[src/rtl/mod_p25519_reduce.sv]
// mod_p25519_reduce: reduces an IN_W-bit operand modulo q = 2^255-19.
// The reduction repeatedly folds the bits above 2^255 back in as
// T[254:0] + 19*T[IN_W-1:255].
// Optional macro MODQ_CANON_EN adds a final conditional subtract of q,
// which makes the result canonical (0..q-1). Without it, the result is
// weakly reduced (below 2^255).
module mod_p25519_reduce #(
  parameter int unsigned IN_W  = 512,
  parameter int unsigned TAG_W = 4
) (
  input  logic             clk,
  input  logic             rst,
  input  logic             in_valid,
  output logic             in_ready,
  input  logic [IN_W-1:0]  in_data,
  input  logic [TAG_W-1:0] in_tag,
  output logic             out_valid,
  input  logic             out_ready,
  output logic [254:0]     out_data,
  output logic [TAG_W-1:0] out_tag,
  output logic [1:0]       out_folds
);

  localparam int unsigned HI_W = IN_W - 255;

`ifdef MODQ_CANON_EN
  localparam logic [254:0] Q = {{250{1'b1}}, 5'b01101};
  typedef enum logic [1:0] {S_IDLE, S_FOLD, S_SUB, S_DONE} state_t;
`else
  typedef enum logic [1:0] {S_IDLE, S_FOLD, S_DONE} state_t;
`endif

  state_t             r_state;
  state_t             w_next;
  logic [IN_W-1:0]    r_t;
  logic [TAG_W-1:0]   r_tag;
  logic [1:0]         r_folds;

  logic [IN_W-1:0]    w_lo;
  logic [IN_W-1:0]    w_hi;
  logic [IN_W-1:0]    w_fold;
  logic               w_hi_nz;
`ifdef MODQ_CANON_EN
  logic               w_ge_q;
  logic [254:0]       w_sub;
`endif

  // The fold sum is below 2^max(255,HI_W+5)+1, which never exceeds 2^IN_W
  // for IN_W >= 256. That lets the fold reuse the operand width with no carry lost.
  assign w_lo    = {{HI_W{1'b0}}, r_t[254:0]};
  assign w_hi    = {{255{1'b0}}, r_t[IN_W-1:255]};
  assign w_fold  = w_lo + (w_hi << 4) + (w_hi << 1) + w_hi;
  assign w_hi_nz = |r_t[IN_W-1:255];

`ifdef MODQ_CANON_EN
  // The operand is already below 2^255 here, so one subtract of q is enough.
  assign w_ge_q = (r_t[254:0] >= Q);
  assign w_sub  = r_t[254:0] - Q;
`endif

  // State register
  always_ff @(posedge clk or posedge rst) begin
    if (rst) r_state <= S_IDLE;
    else     r_state <= w_next;
  end

  // Next-state logic
  always_comb begin
    w_next = r_state;
    case (r_state)
      S_IDLE: if (in_valid) w_next = S_FOLD;
      S_FOLD: begin
        if (!w_hi_nz) begin
`ifdef MODQ_CANON_EN
          w_next = S_SUB;
`else
          w_next = S_DONE;
`endif
        end
      end
`ifdef MODQ_CANON_EN
      S_SUB:  w_next = S_DONE;
`endif
      S_DONE: if (out_ready) w_next = S_IDLE;
      default: w_next = S_IDLE;
    endcase
  end

  // Operand, tag and fold-count registers
  always_ff @(posedge clk or posedge rst) begin
    if (rst) begin
      r_t     <= '0;
      r_tag   <= '0;
      r_folds <= '0;
    end else begin
      case (r_state)
        S_IDLE: begin
          if (in_valid) begin
            r_t     <= in_data;
            r_tag   <= in_tag;
            r_folds <= '0;
          end
        end
        S_FOLD: begin
          if (w_hi_nz) begin
            r_t     <= w_fold;
            r_folds <= r_folds + 2'd1;
          end
        end
`ifdef MODQ_CANON_EN
        S_SUB: begin
          if (w_ge_q) r_t <= {{HI_W{1'b0}}, w_sub};
        end
`endif
        default: ;
      endcase
    end
  end

  assign in_ready  = (r_state == S_IDLE);
  assign out_valid = (r_state == S_DONE);
  assign out_data  = r_t[254:0];
  assign out_tag   = r_tag;
  assign out_folds = r_folds;

endmodule

[config.mk]
export PLATFORM = asap7
export DESIGN_NAME = mod_p25519_reduce
export DESIGN_NICKNAME = d
export VERILOG_FILES = /design/src/rtl/mod_p25519_reduce.sv
export SDC_FILE = /design/constraint.sdc
export NUM_CORES = 2
export LEC_CHECK = 0
export ABC_AREA = 1
export BUFFER_PORTS_ARGS = -buffer_cell BUFx2_ASAP7_75t_R
export CAP_MARGIN = 5
export CORE_ASPECT_RATIO = 1.1
export CORE_MARGIN = 2
export CORE_UTILIZATION = 55
export CORNER = TC
export CTS_BUF_LIST = BUFx8_ASAP7_75t_R BUFx16f_ASAP7_75t_R
export DETAILED_ROUTE_END_ITERATION = 10
export PLACE_DENSITY_LB_ADDON = 0.2
export SKIP_CTS_REPAIR_TIMING = 1
export SYNTH_ARGS = -nofsm -noshare
export SYNTH_HDL_FRONTEND = slang
export SYNTH_SLANG_ARGS = --single-unit
export TNS_END_PERCENT = 5
[constraint.sdc]
# times in ps, capacitances in fF
create_clock -name clk -period 2010 [get_ports clk]
set_input_delay 100.5 -clock clk [delete_from_list [all_inputs] [get_ports clk]]
set_output_delay 100.5 -clock clk [all_outputs]
set_load 0.5 [all_outputs]
After elaboration in Yosys (flattened, before gate mapping)

Cells that the tools add are included.

Register bits: 520
Input port bits: 520
Output and inout bits: 263
Word-level logic and storage cells: 30

$add $sub $neg: 4
Eq/ne operators: 6
Mux-type cells: 10
Reduce and logical (&&, ||, !) cells: 6

Operators by type and width:

| cell                                                                  | count |
|---|---|
| 512-bit 2-to-1 mux                                                    | 2 |
| 512-bit one-hot mux with 2 select lines                               | 1 |
| 263-bit by 257-bit adder with 264-bit output                          | 1 |
| 262-bit by 258-bit adder with 263-bit output                          | 1 |
| 255-bit by 261-bit adder with 262-bit output                          | 1 |
| 257-bit OR reduction                                                  | 1 |
| 2-bit 2-to-1 mux                                                      | 5 |
| 2-bit != test, second input constant                                  | 3 |
| 2-bit one-hot mux with 3 select lines                                 | 1 |
| 3-bit AND reduction                                                   | 2 |
| 2-bit one-hot mux with 2 select lines                                 | 1 |
| 2-bit by 1-bit adder with 2-bit output, second input constant         | 1 |
| 2-bit by 1-bit equality test with 1-bit output, second input constant | 1 |
| 2-bit equality test, second input constant                            | 1 |
| 2-bit logical NOT                                                     | 1 |
| 2-bit by 1-bit != test with 1-bit output, second input constant       | 1 |
| 2-bit AND reduction                                                   | 1 |
| 2-bit nonzero test                                                    | 1 |

Longest topological paths before layout

Depth in word-level cells: 5
Gate-level depth with buffers: 22
Mapped depth without buffers: 22

Worst setup path before layout

Ideal clock, no wire load.

Kind: register to register
Start: register r_t[255]
End: register r_t[188]
Library setup time: 22.9 ps
Arrival time: 577.0 ps
Required time: 1,987.1 ps
Path slack: 1,410.1 ps
Stages on the path, launching flop included: 19
Buffers on the path: 0
Path through: DFFASRHQNx1 -> INVx1 -> FAx1 -> INVx1 -> FAx1 -> XOR2x2 -> INVx2 -> AOI21x1 -> AOI21x1 -> AOI21x1 -> NOR2x1 -> NOR2x2 -> NOR2x1 -> OR4x1 -> AOI21x1 -> NOR2x1 -> NAND2x1 -> AOI21x1 -> OAI21x1

Longest elaborated chain between the ends: 5

RTL lines:

| what                                         | RTL line | text |
|---|---|---|
| from (decl)                                  | 35       | `logic [IN_W-1:0] r_t;` |
| from (signal assigned)                       | 99       | `r_t <= in_data;` |
| from (signal assigned)                       | 106      | `r_t <= w_fold;` |
| 255-bit by 261-bit adder with 262-bit output | 52       | `assign w_fold = w_lo + (w_hi << 4) + (w_hi << 1) + w_hi;` |
| 262-bit by 258-bit adder with 263-bit output | 52       |  |
| 263-bit by 257-bit adder with 264-bit output | 52       |  |
| 512-bit 2-to-1 mux                           | 105      | `if (w_hi_nz) begin` |
| 512-bit one-hot mux with 2 select lines      | 96       | `case (r_state)` |

Several ways; a longest one is shown, not always the timed one. The select of a mux whose other input is x is not followed.
A chain may end at the register's enable or synchronous reset.

Final worst setup path

Start: register r_t[313]
End: register r_t[96]

Same word-level chain as after synthesis.

==> results.md <==
* Largest net degree at the start of global routing at 95
* Mapped Area at 988 um^2
* Inserted Clock Buffers at 29
* Fillers at 10492
* Count of final hold-check violations at 0
* M4 routed WL at about 5 mm
* FF-to-FF setup slack at roughly 1100 ps
* Gr ovfl total at 0
* Synth Register Bits at 520
* Run status: finished clean
* DIE AREA at between 2000 and 2500 um^2
* Worst slew pin tran at approximately 320 ps
* Fin crit share at 0.446
* Die Wd at between 40 and 50 um
* Syn avg cell area at ~0.11 um^2
* Seq. cell area at slightly below 200 um^2
* Crit-path leading delay family: buffers and inverters
* Longest Clk Path Bufs at 3
* DRT iter0 DRCs at roughly 1800
* CP cell instances: INVx2, OR4x1, OR5x1, OR4x1, NOR2x1, AND2x2, AO21x2, AND2x4, BUFx6f, BUFx3, BUFx3, AO22x1
* Hold Crit Class: input pin to flop
* M2 WL at 9.09 mm
* WP data arrival at approximately 970 ps
* DRT Wirelength at about 34 mm
* Drt via density at approximately 8
* Simple-gate portion of the synthesized area at 0.227
* Hold depth at 2
* GRT Overall Usage at 0.181
* First-pass GRT wire length at approximately 47 mm
* Worst Reg-to-Reg Cells at 12
* Area Growth Syn to Fin at 7.47%
* RR Endpoint: r_t[96]
* Clock Pin Slew Worst Setup and Hold Paths at 17 ps
* Hold_sp: in_data[312]
* Worst endpoint required time at between 2000 and 2500 ps
* Setup Viol. Count Final at 0
* Crit-path max FO at 94
* Ant. Diodes at 0
* Shortest period the worst path allows at around 900 ps
* Clk sinks at 520
* HPWL after DPL at 29.8 mm
* Placer congestion estimate at a little under 0.8
* Cell variety after synth at 42
* Max frequency at 1.12 GHz
* RSZ-0062 raised after global routing: no
* Slew headroom at 0.0115
* Post-Route Setup TNS at 0 ps
* Most common cell after layout, fill and taps aside: INVx1
* RR Startpoint: r_t[313]
* Placement Setup Slack at between 1000 and 1500 ps
* Clock root cell: BUFx16f
* Worst path bufs/invs at 4
* FP Rows at about 160
* Adder-Cell Fraction of Synth Area at 0.105
* Post-synthesis compound-gate area fraction at 0.289
* Max Slew Vio Count at 0
* Crit-path slowest cell: BUFx3
* Die Y at slightly below 50 um
* CTS tree: built
* Initial Util at 0.553
* Pwr Total at about 3.5 mW
* CP peak stage delay at roughly 100 ps
* Largest family of logic cells by synthesized area: compound AO/OA/AOI/OAI gates
* Pwr/cell area at around 3300 nW/um^2
* # IOs at 783
* DRT antenna net count at 0
* YS warnings at 1
* Share of post-route cells with drive strength above 1 at 0.282
* Max VDD drop at between 1 and 1.5 mV
* Dpl cell area at 1050 um^2
* Commonest non-fill, non-tap cells in the layout: INVx1 (1859), AO21x1 (1262), AND2x2 (1144)
* 1st-pass router iterations at 6
* Wire per inst at ~3.3 um
* WS Path Type: flop to flop
* Post-synthesis sequential area ratio at 0.199
* XOR/XNOR Fraction of Synth Area at 0.0618
* M3 Wirelength at ~16 mm
* Hold Path Sink: r_t[312]
* Primary FF master, synth: DFFASRHQNx1
* Via count at just over 80000
* Cell count after synthesis at ~9000
* Nature of the critical path endpoint: flop
* Setup ws final at between 1000 and 1500 ps
* Vias in the first global route at about 74000
* Skew-Pair Late Insertion Delay at 98 ps
* H-tree depth at 1
* Multi-input gate area at between 600 and 700 um^2
* Core ar. at about 1800 um^2
* DRC at 0
* Leak pwr at roughly 870 nW
* Post-synth ARST share at 1.00
* Post-route cell area at 1060 um^2
* Nets at between 10000 and 15000
* Number of max-cap violations at 0
* IO buf count at roughly 780
* Skew final at 20.8 ps
* Worst Setup Start Kind: flop
-- worst reg2reg max path: cells and delay by family (launching register included) --
kind	cells	stage delay (ps)
compound gates	2	134
simple gates	6	251
flops	1	60
buf+inv	4	424
-- registers in the layout, indices dropped and copies added (netlist names) --
register	cells
out_folds	2
out_tag	4
r_state	2
r_t	512
-- per-stage QoR --
step / hold WS (ps) / cells / util
floorplan: 55.3 / 9471 / -
global placement: 56.7 / 10267 / 0.588
finish: 23.9 / 10319 / 0.595
global route: 14.8 / 10319 / 0.595
CTS: -5.51 / 10319 / 0.595
detailed placement: 57.1 / 10267 / 0.588
-- layer usage --
metal  track usage  vias to the layer above  share of wire
M1               -                    28393              -
M5          0.0926                      134          0.087
M4          0.0741                     1388           0.15
M6         0.00595                       24         0.0057
M2           0.342                    45015           0.27
M7         0.00356                        -         0.0026
M3           0.373                     7440           0.48
-- cell families (layout without fill, tap and decap cells) --
kind of cell             Yosys count  count (layout)
AO/OA/AOI/OAI                   2723            2723
XOR/XNOR                         381             381
adder cells (fa/ha/maj)          508             508
buffers and inverters           2322            2759
flip-flops                       520             520
other                              1             520
AND/OR/NAND/NOR                 2497            2497
-- where the power goes --
group / internal (mW) / switching (mW) / total (mW)
Combinational: 1.19 / 1.65 / 2.84
Clock: 0.111 / 0.112 / 0.222
Sequential: 0.399 / 0.0397 / 0.438
-- Yosys cell counts, types with 2 or more instances --
master | count | area, um^2
AO22x2 | 141 | 20.6
BUFx12f | 2 | 0.525
NAND2x1 | 373 | 32.6
BUFx4f | 5 | 0.583
AOI221x1 | 8 | 1.63
AND2x2 | 1144 | 100
BUFx6f | 7 | 1.02
OAI21x1 | 471 | 54.9
INVx1 | 1858 | 81.3
INVx2 | 34 | 1.98
AND5x1 | 13 | 1.52
AO22x1 | 121 | 15.9
FAx1 | 508 | 104
NOR2x1 | 673 | 58.9
OR2x2 | 10 | 0.875
AND4x1 | 56 | 5.72
XOR2x2 | 284 | 45.5
XNOR2x2 | 97 | 15.6
AO21x1 | 1263 | 110
AOI22x1 | 3 | 0.437
OR5x1 | 8 | 0.933
OR3x1 | 35 | 3.06
BUFx3 | 33 | 2.89
AOI21x1 | 451 | 52.6
BUFx4 | 3 | 0.306
NOR3x1 | 6 | 0.962
NAND3x1 | 47 | 7.54
OAI22x1 | 51 | 7.44
OR4x1 | 29 | 2.96
OA21x2 | 210 | 21.4
AND3x1 | 101 | 8.84
DFFASRHQNx1 | 520 | 197
BUFx2 | 378 | 27.6
-- how the worst max path moves through the flow --
| stage | startpoint | to | slack [ps] | depth (start not counted) |
|---|---|---|---|---|
| 2_1_floorplan | rst | out_folds[0] | 457 | 1 |
| 4_1_cts | r_t[313] | r_t[378] | 1181 | 12 |
| 6_report | r_t[313] | r_t[96] | 1113 | 12 |
| 5_1_grt | r_t[313] | r_t[96] | 1124 | 12 |
| 3_5_place_dp | r_t[291] | r_t[96] | 1194 | 12 |
| 3_3_place_gp | r_t[315] | r_t[96] | 1202 | 12 |
-- layout make-up --
| type | instances | area share |
|---|---|---|
| clock buffers | 34 | 0.00958 |
| clock inverters | 18 | 0.00137 |
| inverters | 1893 | 0.0786 |
| multi-input cells | 6109 | 0.635 |
| flip-flops and latches | 520 | 0.186 |
| well taps | 411 | 0.0113 |
| tie cells | 520 | 0.0214 |
| repair buffers | 814 | 0.0568 |
(Power assumes the default switching activity.)
